## config.mk

```make
export PLATFORM = asap7
export DESIGN_NAME = mem_lsu_flat
export DESIGN_NICKNAME = d
export VERILOG_FILES = /design/src/rtl/nrisc_mem_pkg.sv /design/src/rtl/mem_lsu_if.sv /design/src/rtl/mem_req_fifo.sv /design/src/rtl/mem_lsu.sv /design/src/flat_wrapper.sv
export SDC_FILE = /design/constraint.sdc
export NUM_CORES = 1
export LEC_CHECK = 0
export BUFFER_PORTS_ARGS = -buffer_cell BUFx4_ASAP7_75t_R
export CORE_MARGIN = 0.75
export CORE_UTILIZATION = 35
export CORNER = BC
export DETAILED_ROUTE_END_ITERATION = 10
export GPL_TIMING_DRIVEN = 0
export SYNTH_ARGS = -nofsm -noshare
export SYNTH_HDL_FRONTEND = slang
export SYNTH_SLANG_ARGS = --single-unit
```

## constraint.sdc

```tcl
# times in ps, capacitances in fF
create_clock -name clk -period 310 [get_ports clk]
set_input_delay 31 -clock clk [delete_from_list [all_inputs] [get_ports clk]]
set_output_delay 31 -clock clk [all_outputs]
set_load 2 [all_outputs]
```

## src/rtl/nrisc_mem_pkg.sv

```systemverilog
// Shared types and defaults for the per-core DataMEM load/store initiator.
// Latency: none (declarations only).
// Backpressure: not applicable.
package nrisc_mem_pkg;

  localparam int TAM_DEF  = 16;
  localparam int LMEM_DEF = 8;

  typedef enum logic [1:0] {
    IDLE,
    ISSUE,
    WAIT,
    RESP
  } state_t;

  typedef struct packed {
    logic               we;
    logic [TAM_DEF-1:0] addr;
    logic [TAM_DEF-1:0] wdata;
  } req_t;

endpackage

```

## src/rtl/mem_lsu_if.sv

```systemverilog
// Request, response and DataMEM port bundle for one core's load/store unit.
// Latency: none (wiring only).
// Backpressure: req_valid/req_ready and rsp_valid/rsp_ready handshakes.
interface mem_lsu_if #(
  parameter int TAM = nrisc_mem_pkg::TAM_DEF
);
  logic           req_valid;
  logic           req_ready;
  logic           req_we;
  logic [TAM-1:0] req_addr;
  logic [TAM-1:0] req_wdata;
  logic           rsp_valid;
  logic           rsp_ready;
  logic           rsp_we;
  logic [TAM-1:0] rsp_rdata;
  logic           rsp_err;
  logic           busy;
  logic [TAM-1:0] dataADDR;
  logic [TAM-1:0] dataIN;
  logic [TAM-1:0] dataOUT;
  logic           dataLoad;
  logic           dataWrite;

  // LSU side
  modport slave (
    input  req_valid, req_we, req_addr, req_wdata, rsp_ready, dataOUT,
    output req_ready, rsp_valid, rsp_we, rsp_rdata, rsp_err, busy,
           dataADDR, dataIN, dataLoad, dataWrite
  );

  // Core pipeline plus DataMEM side
  modport master (
    output req_valid, req_we, req_addr, req_wdata, rsp_ready, dataOUT,
    input  req_ready, rsp_valid, rsp_we, rsp_rdata, rsp_err, busy,
           dataADDR, dataIN, dataLoad, dataWrite
  );
endinterface

```

## src/rtl/mem_req_fifo.sv

```systemverilog
// In-order request buffer with full/empty flags; head is read straight from the storage registers.
// Latency: a pushed entry is visible at the head the cycle after the push edge.
// Backpressure: pushes while full and pops while empty are ignored; full ignores a same-cycle pop.
module mem_req_fifo #(
  parameter int WIDTH = 33,
  parameter int DEPTH = 4
) (
  input  logic             clk,
  input  logic             rst,
  input  logic             push,
  input  logic [WIDTH-1:0] push_data,
  input  logic             pop,
  output logic [WIDTH-1:0] head,
  output logic             full,
  output logic             empty
);
  localparam int AW = (DEPTH > 1) ? $clog2(DEPTH) : 1;

  logic [WIDTH-1:0] mem [DEPTH];
  logic [AW-1:0]    wr_ptr;
  logic [AW-1:0]    rd_ptr;
  logic [AW:0]      count;
  logic             do_push;
  logic             do_pop;

  assign full    = (count == (AW+1)'(DEPTH));
  assign empty   = (count == '0);
  assign do_push = push && !full;
  assign do_pop  = pop && !empty;
  assign head    = mem[rd_ptr];

  // Storage write; contents need no reset because count gates visibility.
  always_ff @(posedge clk) begin
    if (do_push && !rst) begin
      mem[wr_ptr] <= push_data;
    end
  end

  // Pointers wrap naturally at the power-of-two depth; count tracks occupancy.
  always_ff @(posedge clk) begin
    if (rst) begin
      wr_ptr <= '0;
      rd_ptr <= '0;
      count  <= '0;
    end else begin
      if (do_push) wr_ptr <= wr_ptr + 1'b1;
      if (do_pop)  rd_ptr <= rd_ptr + 1'b1;
      case ({do_push, do_pop})
        2'b10:   count <= count + 1'b1;
        2'b01:   count <= count - 1'b1;
        default: count <= count;
      endcase
    end
  end
endmodule

```

## src/rtl/mem_lsu.sv

```systemverilog
// Per-core DataMEM requester: buffers load/store requests and runs them one at a time, in order.
// Latency: accept to rsp_valid is 2+RD_LAT cycles (load), 2 (store), 1 (out-of-range), FSM idle.
// Backpressure: req_ready drops when the FIFO is full; rsp_ready low holds the response indefinitely.
module mem_lsu
  import nrisc_mem_pkg::*;
#(
  parameter int TAM        = TAM_DEF,
  parameter int Lmem       = LMEM_DEF,
  parameter int FIFO_DEPTH = 4,
  parameter int RD_LAT     = 1
) (
  input logic     clk,
  input logic     rst,
  mem_lsu_if.slave bus
);
  localparam int FW = 1 + 2 * TAM;
  localparam int CW = (RD_LAT > 1) ? $clog2(RD_LAT) : 1;

  state_t         state;
  state_t         state_n;
  logic           fifo_pop;
  logic           fifo_full;
  logic           fifo_empty;
  logic [FW-1:0]  fifo_head;
  logic           head_we;
  logic [TAM-1:0] head_addr;
  logic [TAM-1:0] head_wdata;
  logic           head_err;

  logic           op_we;
  logic           op_err;
  logic [TAM-1:0] op_rdata;
  logic [TAM-1:0] mem_addr;
  logic [TAM-1:0] mem_wdata;
  logic           mem_load;
  logic           mem_write;
  logic [CW-1:0]  wait_cnt;

  mem_req_fifo #(
    .WIDTH(FW),
    .DEPTH(FIFO_DEPTH)
  ) u_fifo (
    .clk      (clk),
    .rst      (rst),
    .push     (bus.req_valid),
    .push_data({bus.req_we, bus.req_addr, bus.req_wdata}),
    .pop      (fifo_pop),
    .head     (fifo_head),
    .full     (fifo_full),
    .empty    (fifo_empty)
  );

  assign {head_we, head_addr, head_wdata} = fifo_head;
  // Any address bit above the memory range makes the request an error.
  assign head_err = (head_addr[TAM-1:Lmem] != '0);

  assign bus.req_ready = !fifo_full;
  assign bus.rsp_valid = (state == RESP);
  assign bus.rsp_we    = op_we;
  assign bus.rsp_err   = op_err;
  assign bus.rsp_rdata = op_rdata;
  assign bus.busy      = !fifo_empty || (state != IDLE);
  assign bus.dataADDR  = mem_addr;
  assign bus.dataIN    = mem_wdata;
  assign bus.dataLoad  = mem_load;
  assign bus.dataWrite = mem_write;

  // State register.
  always_ff @(posedge clk) begin
    if (rst) state <= IDLE;
    else     state <= state_n;
  end

  // Next-state logic and FIFO pop; only one access is ever outstanding.
  always_comb begin
    state_n  = state;
    fifo_pop = 1'b0;
    case (state)
      IDLE: begin
        if (!fifo_empty) begin
          fifo_pop = 1'b1;
          state_n  = head_err ? RESP : ISSUE;
        end
      end
      ISSUE:   state_n = op_we ? RESP : WAIT;
      WAIT:    if (wait_cnt == '0) state_n = RESP;
      RESP:    if (bus.rsp_ready) state_n = IDLE;
      default: state_n = IDLE;
    endcase
  end

  // Op register, memory strobes for the single ISSUE cycle, read-latency counter and load capture.
  always_ff @(posedge clk) begin
    if (rst) begin
      op_we     <= 1'b0;
      op_err    <= 1'b0;
      op_rdata  <= '0;
      mem_addr  <= '0;
      mem_wdata <= '0;
      mem_load  <= 1'b0;
      mem_write <= 1'b0;
      wait_cnt  <= '0;
    end else begin
      case (state)
        IDLE: begin
          if (!fifo_empty) begin
            op_we    <= head_we;
            op_err   <= head_err;
            op_rdata <= '0;
            if (!head_err) begin
              mem_addr  <= head_addr;
              mem_wdata <= head_we ? head_wdata : '0;
              mem_write <= head_we;
              mem_load  <= !head_we;
            end
          end
        end
        ISSUE: begin
          mem_write <= 1'b0;
          mem_load  <= 1'b0;
          wait_cnt  <= CW'(RD_LAT - 1);
        end
        WAIT: begin
          if (wait_cnt == '0) op_rdata <= bus.dataOUT;
          else                wait_cnt <= wait_cnt - 1'b1;
        end
        default: ;
      endcase
    end
  end
endmodule

```

## src/flat_wrapper.sv

```systemverilog
// flat-port wrapper written by rule: the top's interface ports become plain ports
module mem_lsu_flat import nrisc_mem_pkg::*;
#(
  parameter int TAM        = TAM_DEF,
  parameter int Lmem       = LMEM_DEF,
  parameter int FIFO_DEPTH = 4,
  parameter int RD_LAT     = 1
)
  (clk, rst, bus_req_valid, bus_req_we, bus_req_addr, bus_req_wdata, bus_rsp_ready, bus_dataOUT, bus_req_ready, bus_rsp_valid, bus_rsp_we, bus_rsp_rdata, bus_rsp_err, bus_busy, bus_dataADDR, bus_dataIN, bus_dataLoad, bus_dataWrite);
  mem_lsu_if #(.TAM(TAM)) bus_i ();
  input logic clk;
  input logic rst;
  input wire logic [$bits(bus_i.req_valid)-1:0] bus_req_valid;
  input wire logic [$bits(bus_i.req_we)-1:0] bus_req_we;
  input wire logic [$bits(bus_i.req_addr)-1:0] bus_req_addr;
  input wire logic [$bits(bus_i.req_wdata)-1:0] bus_req_wdata;
  input wire logic [$bits(bus_i.rsp_ready)-1:0] bus_rsp_ready;
  input wire logic [$bits(bus_i.dataOUT)-1:0] bus_dataOUT;
  output wire logic [$bits(bus_i.req_ready)-1:0] bus_req_ready;
  output wire logic [$bits(bus_i.rsp_valid)-1:0] bus_rsp_valid;
  output wire logic [$bits(bus_i.rsp_we)-1:0] bus_rsp_we;
  output wire logic [$bits(bus_i.rsp_rdata)-1:0] bus_rsp_rdata;
  output wire logic [$bits(bus_i.rsp_err)-1:0] bus_rsp_err;
  output wire logic [$bits(bus_i.busy)-1:0] bus_busy;
  output wire logic [$bits(bus_i.dataADDR)-1:0] bus_dataADDR;
  output wire logic [$bits(bus_i.dataIN)-1:0] bus_dataIN;
  output wire logic [$bits(bus_i.dataLoad)-1:0] bus_dataLoad;
  output wire logic [$bits(bus_i.dataWrite)-1:0] bus_dataWrite;
  assign bus_i.req_valid = bus_req_valid;
  assign bus_i.req_we = bus_req_we;
  assign bus_i.req_addr = bus_req_addr;
  assign bus_i.req_wdata = bus_req_wdata;
  assign bus_i.rsp_ready = bus_rsp_ready;
  assign bus_i.dataOUT = bus_dataOUT;
  assign bus_req_ready = bus_i.req_ready;
  assign bus_rsp_valid = bus_i.rsp_valid;
  assign bus_rsp_we = bus_i.rsp_we;
  assign bus_rsp_rdata = bus_i.rsp_rdata;
  assign bus_rsp_err = bus_i.rsp_err;
  assign bus_busy = bus_i.busy;
  assign bus_dataADDR = bus_i.dataADDR;
  assign bus_dataIN = bus_i.dataIN;
  assign bus_dataLoad = bus_i.dataLoad;
  assign bus_dataWrite = bus_i.dataWrite;
  mem_lsu #(.TAM(TAM), .Lmem(Lmem), .FIFO_DEPTH(FIFO_DEPTH), .RD_LAT(RD_LAT)) u_core (.clk(clk), .rst(rst), .bus(bus_i));
endmodule
```

==> Yosys cells after proc, flatten, opt, wreduce, memory -nomap -nowiden <==
Memory sizes are Yosys's and may differ from the RTL's. A register that Yosys moved wholly into a read port is not among the register bits.
Cells that the tools add are included.
{ "totals": {"ram_bits": 132, "regBits": 62, "word_cells": 76, "mem_count": 1} }
{ "mem_list": {"columns": ["memory", "depth", "width", "rd", "rd_clocked_by_memory_dff", "write_ports", "line", "rtl"], "rows": [
  ["u_core.u_fifo.mem", 4, 33, 1, 1, 1, "mem_req_fifo.sv:19", "logic [WIDTH-1:0] mem [DEPTH];"]
]} }
{ "op_classes": {"n_mux": 25, "n_reduce_logical": 21, "n_eq_ne": 10, "n_addsub": 5, "n_bitwise": 2} }
{ "op_table": {"columns": ["operator", "n"], "rows": [
  ["16-bit 2-to-1 mux", 3],
  ["16-bit one-hot mux with 2 select lines", 1],
  ["2-bit 2-to-1 mux", 6],
  ["3-bit AND reduction", 4],
  ["1-bit 2-to-1 mux", 10],
  ["2-bit nonzero test", 5],
  ["2-bit inequality test, second input constant", 4],
  ["2-bit one-hot mux with 4 select lines", 1],
  ["8-bit nonzero test", 1],
  ["2-bit equality test, second input constant", 3],
  ["1-bit one-hot mux with 2 select lines", 3],
  ["3-bit one-hot mux with 2 select lines", 1],
  ["2-bit by 1-bit adder with 2-bit output, second input constant", 2],
  ["2-bit by 1-bit equality test with 1-bit output, second input constant", 2],
  ["1-bit zero test", 4],
  ["3-bit by 1-bit adder with 3-bit output, second input constant", 1],
  ["3-bit equality test, second input constant", 1],
  ["1-bit logical AND", 3],
  ["3-bit zero test", 1],
  ["3-bit by 1-bit subtractor with 3-bit output, second input constant", 1],
  ["2-bit zero test", 1],
  ["1-bit NOT", 2],
  ["2-bit AND reduction", 1],
  ["1-bit logical OR", 1],
  ["1-bit subtractor, second input constant", 1]
]} }

==> Logic depth before layout (Yosys ltp) <==
Gate-level depths: netlist of the first run.
{ "depth": {"ltp_word": 6, "ltp_mapped": 10, "mapped_depth_nobuf": 6} }

==> By module <==
From an unflattened synthesis of the first run, not the netlist that was laid out.
{ "unflattened": {"hier_cells": 1084, "area_unflattened_um2": 129.616} }
{ "by_module_without_submodules": {"columns": ["module", "seq_area_each_um2", "cells_each", "area_each_um2", "n_inst"], "rows": [
  ["mem_req_fifo", 41.116, 808, 96.301, 1],
  ["mem_lsu", 15.746, 276, 33.315, 1]
]} }

==> Worst setup path after synthesis of the first run <==
No wires, ideal clock.
{ "synth_path": {"kind": "reg-to-reg", "from": "reg u_core.u_fifo.count[1]", "to": "reg u_core.mem_wdata[10], in the netlist u_core.bus.dataIN[10]", "n_path_buf": 4, "t_required_ps": 296.0, "arrival_time_ps": 207.5, "stages_incl_launch_ff": 10, "path_slack_ps": 88.5, "synth_period_minus_slack_ps": 221.5, "setup_time_ps": 14.0, "path_cell_list": "DFFHQNx1 AND3x2 OR2x2 BUFx6f AO221x1 BUFx6f OR3x1 BUFx6f BUFx12f OAI22x1"} }
{ "synth_via": {"elab_chain_len": 3} }
{ "synth_lines": {"columns": ["item", "line", "rtl"], "rows": [
  ["from (decl)", "mem_req_fifo.sv:22", "logic [AW:0] count;"],
  ["from (signal assigned)", "mem_req_fifo.sv:49", "2'b10: count <= count + 1'b1;"],
  ["from (signal assigned)", "mem_req_fifo.sv:50", "2'b01: count <= count - 1'b1;"],
  ["from (signal assigned)", "mem_req_fifo.sv:51", "default: count <= count;"],
  ["3-bit zero test", "mem_req_fifo.sv:27", "assign empty = (count == '0);"],
  ["1-bit NOT (no source line)", null, null],
  ["3-bit AND reduction (no source line)", null, null],
  ["to (signal assigned)", "mem_lsu.sv:112", "mem_wdata <= head_we ? head_wdata : '0;"],
  ["to (decl)", "mem_lsu.sv:34", "logic [TAM-1:0] mem_wdata;"]
]} }
No other way between the ends.
A chain may end at the register's enable or synchronous reset.

==> results of run 1 <==
-- kinds of logic after synthesis --
family | after synthesis | synth area share
AND/OR/NAND/NOR | 295 | 0.222
AO/OA/AOI/OAI | 266 | 0.218
flip-flops | 195 | 0.482
buffers and inverters | 135 | 0.0711
XOR/XNOR | 5 | 0.00680
-- routing by layer --
metal	GRT usage	vias up	share of wire
M2	0.187	4317	0.45
M6	0	0	0
M4	0.0201	67	0.066
M3	0.153	333	0.46
M1	-	3360	-
M7	0	-	0
M5	0.0175	0	0.023
-- cells in the final DEF, fill, tap and decap left out, types with 8 or more instances in the layout --
cell,netlist,layout
INVx1,73,73
OAI21x1,12,12
BUFx3,11,11
NAND2x1,27,27
OAI22x1,16,16
OR2x2,26,26
BUFx2,44,134
DFFHQNx1,195,195
AND3x1,12,12
AO21x1,194,194
OA211x2,19,19
OA21x2,19,19
AND5x1,8,8
AND2x2,55,55
BUFx10,0,16
BUFx4,0,107
NOR2x1,153,153
-- layout make-up --
| cell class | instances | area share |
|---|---|---|
| flip-flops and latches | 195 | 0.391 |
| multi-input cells | 566 | 0.363 |
| repair buffers | 196 | 0.120 |
| plain buffers | 61 | 0.0353 |
| well taps | 134 | 0.0269 |
| clock buffers | 17 | 0.0232 |
| inverters | 74 | 0.0224 |
| clock inverters | 15 | 0.0191 |
-- repair_timing --
item                                   in CTS  in global routing
resized for setup                           0                  0
endpoints found under the hold margin     153                  6
hold buffers                               88                  2
-- registers in the layout (all words and copies together), names as in the netlist, named ones only --
signal / flops
u_core.bus.dataADDR: 16
u_core.u_fifo.wr_ptr: 2
u_core.u_fifo.mem: 132
u_core.state: 2
u_core.bus.dataWrite: 1
u_core.u_fifo.rd_ptr: 2
u_core.bus.rsp_we: 1
u_core.bus.rsp_rdata: 16
u_core.bus.dataLoad: 1
u_core.u_fifo.count: 3
u_core.bus.rsp_err: 1
u_core.bus.dataIN: 16
-- stage by stage --
stage | util | hold WS (ps)
floorplan | - | 34.3
global placement | 0.401 | 35.2
detailed placement | 0.401 | 35.3
CTS | 0.439 | 0.515
global route | 0.439 | 0.971
finish | 0.439 | 2.99
-- where the power goes --
| part | internal [mW] | total, mW | switching, mW |
|---|---|---|---|
| combinational | 0.706 | 1.23 | 0.520 |
| clock | 0.349 | 0.765 | 0.416 |
| sequential | 1.43 | 1.63 | 0.194 |
| total | 2.49 | 3.62 | 1.13 |
-- worst min-delay path, stage by stage --
cell,delay [ps]
BUFx2,10
BUFx4,16
AO221x1,19
INVx1,5
-- final timing paths --
path                                              end  depth (start not counted)
worst max-delay path             u_core.bus.dataIN[7]                          9
worst min-delay path                  u_core.state[0]                          4
worst max register to register   u_core.bus.dataIN[7]                          9
worst min register to register  u_core.bus.dataIN[14]                          1
==> impl_results.md, run 1 <==
* Status: completed
* WL per Instance at 1.94 um
* Vias in the first global route at 7688
* WL M3 at between 1 and 1.5 mm
* Layout area overhead at 23.3%
* Ports at ~110
* Final-stage net count at 1164
* Synth Instances at 896
* Largest delay share family, worst path: buffers and inverters
* Synth top area share at 0.482
* Cells along the critical path: INVx1 > AND5x1 > OAI21x1 > AO221x1 > BUFx6f > OR3x1 > BUFx6f > BUFx12f > OAI22x1
* Cell with the most instances after synthesis: DFFHQNx1
* Most used cell, CP: BUFx6f
* Slew @ Worst Pin at 62.1 ps
* Setup bufs post-CTS at 0
* Share of cells above drive strength 1 at 0.370
* Filler instances at 1721
* Final min period at 247 ps
* Reg area at 56.9 um^2
* Total iterations of the first detailed-routing run at 2
* HPWL Detailed at around 1.7 mm
* Skew final at around 5.6 ps
* Non-Filler Instances at 1258
* Final instance area at 145 um^2
* Total grt overflow at 0
* Die area at 394 um^2
* Mean Syn Cell Area at 0.132 um^2
* Crit end category: flip-flop
* Total CTS buffers at 17
* Largest net degree at the start of global routing at 20
* Root buffer cell: BUFx4
* RSZ-0062 raised after global routing: false
* Routability cong. at 0.526
* Antenna diodes at 0
* Buf/Inv on CP at 4
* Required time of the critical path at 362 ps
* Max Slew Vio Count at 0
* Final worst setup slack at 63.1 ps
* Critical path launch point type: flip-flop
* Synth area leader: DFFHQNx1
* Yosys warns at 1
* Clock tree sinks at 195
* Hold Crit Class: input pin to flip-flop
* Overall power at 3.62 mW
* Peak supply drop at 6.74 mV
* Max-cap violations at 0
* Kind of critical path: flip-flop to flip-flop
* Post-synth ARST share at 0
* CTS tree: done
* M4 WL at 161 um
* Vias per cell at 6.42
* Placed Cells at 1136
* Vias at 8077
* Flops & latches, synth at between 150 and 200
* Synth top cells by count: 195 x DFFHQNx1, 194 x AO21x1, 153 x NOR2x1
* Wl on M2 at approximately 1.1 mm
* Cells taking the most area after synthesis: DFFHQNx1 48%, AO21x1 14%, NOR2x1 11%, AND2x2 4.1%, BUFx2 2.7%
* Multi-input gate area in the final layout at 52.7 um^2
* Arrival time at the worst endpoint at 299 ps
* Top fanout value on the critical path at 10
* Period Utilization, post-route at 0.797
* Core area at approximately 330 um^2
* Fin. Hold Viols at 0
* Setup_tns at 0 ps
* Initial Util at 0.356
* Post-Syn Area at 118 um^2
* Fmax at between 4 and 5 GHz
* Antenna-violating nets left at 0
* Clk pin slew, worst setup/hold paths at between 10 and 15 ps
* Worst-Skew Late Latency at ~66 ps
* All-Layer GR Usage at 0.0774
* Iteration-0 DRC Markers at 135
* Slew Limit Headroom at 0.806
* Pre-CTS setup slack at ~70 ps
* CP peak stage delay at 40 ps
* Number of buffers added on ports at approximately 110
* H-Tree Depth at 4
* CTS Buffer Depth at 2
* DRT Wirelength at 2.44 mm
* Pwr dens at roughly 25000 mW/mm^2
* Reg2Reg Setup Slack at 63 ps
* Net Count, Synth at 949
* Placed Area at ~130 um^2
* Final Setup Violations at 0
* Synth Flop Type: DFFHQNx1
* Hold Crit Start: bus_rsp_ready
* Pleak at 91.6 nW
* Unique masters post-synth at 28
* Worst-path cell with the longest stage delay: DFFHQNx1
* Post-route DRC at 0
* Register area share after synthesis at 0.482
* Row count at 67
* First-pass GRT wire length at 3.85 mm
* Die height at 19.9 um
* Die W at 19.9 um
Note: power is estimated with default switching activity, not from simulation.
==> inputs of run 2 (changes only) <==
- ABC_AREA: default -> 1
- clock period: 310 -> 250 ps (I/O delays scaled with it)
==> impl_results.md, run 2 <==
* Status: completed
* Clk pin slew, worst setup/hold paths at roughly 15 ps
* WL per Instance at ~2.1 um
* Synth Flop Type: DFFHQNx1
* Die height at approximately 21 um
* Unique masters post-synth at 28
* Final-stage net count at 1263
* Synth Instances at a little under 1k
* Final Setup Violations at 0
* Post-route DRC at 0
* Switch share at 0.356
* Slew Limit Headroom at 0.643
* Vias at 8941
* FF-to-FF path depth at 13
* Synth top area share at 0.430
* Cell with the most instances after synthesis: DFFHQNx1
* Internal power at ~3 mW
* Flops & latches, synth at 195
* Skew final at between 4 and 5 ps
* Hold Path End: u_core.u_fifo.count[1]
* Sequential share of power at 0.393
* Slew @ Worst Pin at 114 ps
* Antenna-violating nets left at 0
* Commonest non-fill, non-tap cells in the layout: 195 x DFFHQNx1, 192 x NAND2x1, 133 x BUFx2
* Iteration-0 DRC Markers at 176
* Mean Syn Cell Area at 0.135 um^2
* Cells taking the most area after synthesis: DFFHQNx1 43%, NAND2x1 13%, OA21x2 10%, NOR2x1 4.1%, AOI21x1 3.2%
* CP peak stage delay at ~39 ps
* Reg2Reg Setup Slack at 3 ps
* Clock tree sinks at 195
* Post-synth ARST share at 0
* Required time of the critical path at around 300 ps
* Share of cells above drive strength 1 at 0.423
* DRT Wirelength at between 2 and 3 mm
* Hold path cells at 4
* WL M3 at 1.37 mm
* Core area at about 370 um^2
* M4 WL at 155 um
* Kind of critical path: flip-flop to flip-flop
* Largest net degree at the start of global routing at 19
* Synth area leader: DFFHQNx1
* Critical path launch point type: flip-flop
* Gate power share at 0.397
* Reg-to-Reg End: u_core.bus.dataADDR[4]
* H-Tree Depth at 4
* Crit end category: flip-flop
* RSZ-0062 raised after global routing: true
* Post-Syn Area at about 130 um^2
* Power share of the clock group at 0.211
* Worst Hold Slack at 4.04 ps
* First-pass GRT wire length at approximately 4.3 mm
* CTS Buffer Depth at 2
* Worst-path cell with the longest stage delay: DFFHQNx1
* Routability cong. at 0.548
* Fin. Hold Viols at 0
* Wl on M2 at 1.27 mm
* Synth top cells by count: 195 x DFFHQNx1, 192 x NAND2x1, 131 x OA21x2
* Max FFs per register at 132
* Antenna diodes at 0
* Switch Pwr at 1.68 mW
* Total CTS buffers at 17
* Max-cap violations at 0
* Die area at between 400 and 500 um^2
* Row count at just over 70
* Register area share after synthesis at 0.430
* Pleak at 106 nW
* Total iterations of the first detailed-routing run at 2
* Yosys warns at 1
* Number of buffers added on ports at 106
* Vias in the first global route at 8389
* Largest register by flop count: u_core.u_fifo.mem
* Worst-Skew Late Latency at 64 ps
* Overall power at 4.71 mW
* HPWL Detailed at 1.98 mm
* Final min period at 247 ps
* Net Count, Synth at 1032
* Cells along the critical path: BUFx6f > INVx8 > BUFx12f > NOR2x2 > NOR2x2 > NOR2x2 > NOR2x1 > NAND2x2 > NOR2x2 > NAND2x2 > BUFx6f > NOR2x1 > NOR2x1
* Ports at 108
* Most used cell, CP: NOR2x2
* CTS tree: done
* Arrival time at the worst endpoint at 302 ps
* All-Layer GR Usage at 0.0793
* Peak supply drop at a little under 8 mV
* Period Utilization, post-route at 0.987
* Hold Crit Start: rst
* Layout area overhead at 22.2%
* Total grt overflow at 0
* Hold Crit Class: input pin to flip-flop
* Max Slew Vio Count at 0
* Vias per cell at around 6.6
* Die W at 20.9 um
* Fmax at 4.05 GHz
* Initial Util at 0.356
* Pwr dens at slightly below 30000 mW/mm^2
* Top fanout value on the critical path at 8
* Root buffer cell: BUFx4
* Commonest non-fill, non-tap cell in the layout: DFFHQNx1
==> run 2: cell type report <==
cell class | count | area [um^2]
fillers | 1965 | 210
multi-input cells | 635 | 65.9
flip-flops and latches | 195 | 56.9
repair buffers | 211 | 19.0
plain buffers | 63 | 5.60
well taps | 142 | 4.14
clock buffers | 20 | 3.99
inverters | 86 | 3.89
clock inverters | 12 | 2.00
repair inverters | 1 | 0.0875
==> run 2: kinds of logic after synthesis <==
family	Yosys count	synth area share
AO/OA/AOI/OAI	281	0.227
buffers and inverters	149	0.0715
flip-flops	195	0.430
AND/OR/NAND/NOR	354	0.271
==> run 2: metal layers <==
layer,up-vias,GRT usage,part of all wire
M4,71,0.0199,0.054
M2,4904,0.190,0.45
M3,308,0.159,0.48
M6,0,0,0
M1,3658,-,-
M7,-,0,0
M5,0,0.0164,0.019
==> run 2: worst max-delay path, delay by kind of cell, from the launching register on <==
family        cells  cell delay, ps
simple gates      9             112
buf+inv           4              66
flops             1              39
==> run 2: power groups by stage <==
stage / registers [mW] / logic (mW) / clock network (mW)
2_1_floorplan: 1.88 / 1.52 / 0
3_3_place_gp: 1.89 / 1.76 / 0
3_5_place_dp: 1.89 / 1.76 / 0
4_1_cts: 1.85 / 1.80 / 1.00
5_1_grt: 1.86 / 1.96 / 1.04
6_report: 1.85 / 1.87 / 0.991
==> run 2: metrics by stage <==
stage	worst slack (ps)	instances	setup TNS [ps]	util	cell area, um^2
CTS	4.59	1346	0	0.429	160
detailed placement	-12.3	1227	-218	0.396	147
global placement	-14.5	1227	-275	0.396	147
floorplan	16.1	979	0	-	132
finish	3.16	1365	0	0.435	161
global route	-4.68	1365	-47.7	0.435	161
==> run 2: what timing repair did <==
action                                  4_1_cts  5_1_grt
gates resized for setup                       1        7
pin swaps                                     1       11
hold buffers                                 86        0
endpoints found under the setup margin       25       33
cloned                                        0        3
endpoints found under the hold margin       156        0
setup buffers                                 1       16
==> run 2: worst max path at each step <==
stage | to | slack (ps) | cells past startpoint
6_report | u_core.bus.dataADDR[4] | 3 | 13
3_3_place_gp | u_core.bus.dataADDR[8] | -15 | 12
4_1_cts | u_core.bus.dataADDR[8] | 5 | 12
3_5_place_dp | u_core.bus.dataADDR[8] | -12 | 12
5_1_grt | u_core.bus.dataADDR[4] | -5 | 13
2_1_floorplan | u_core.bus.dataADDR[10] | 16 | 12
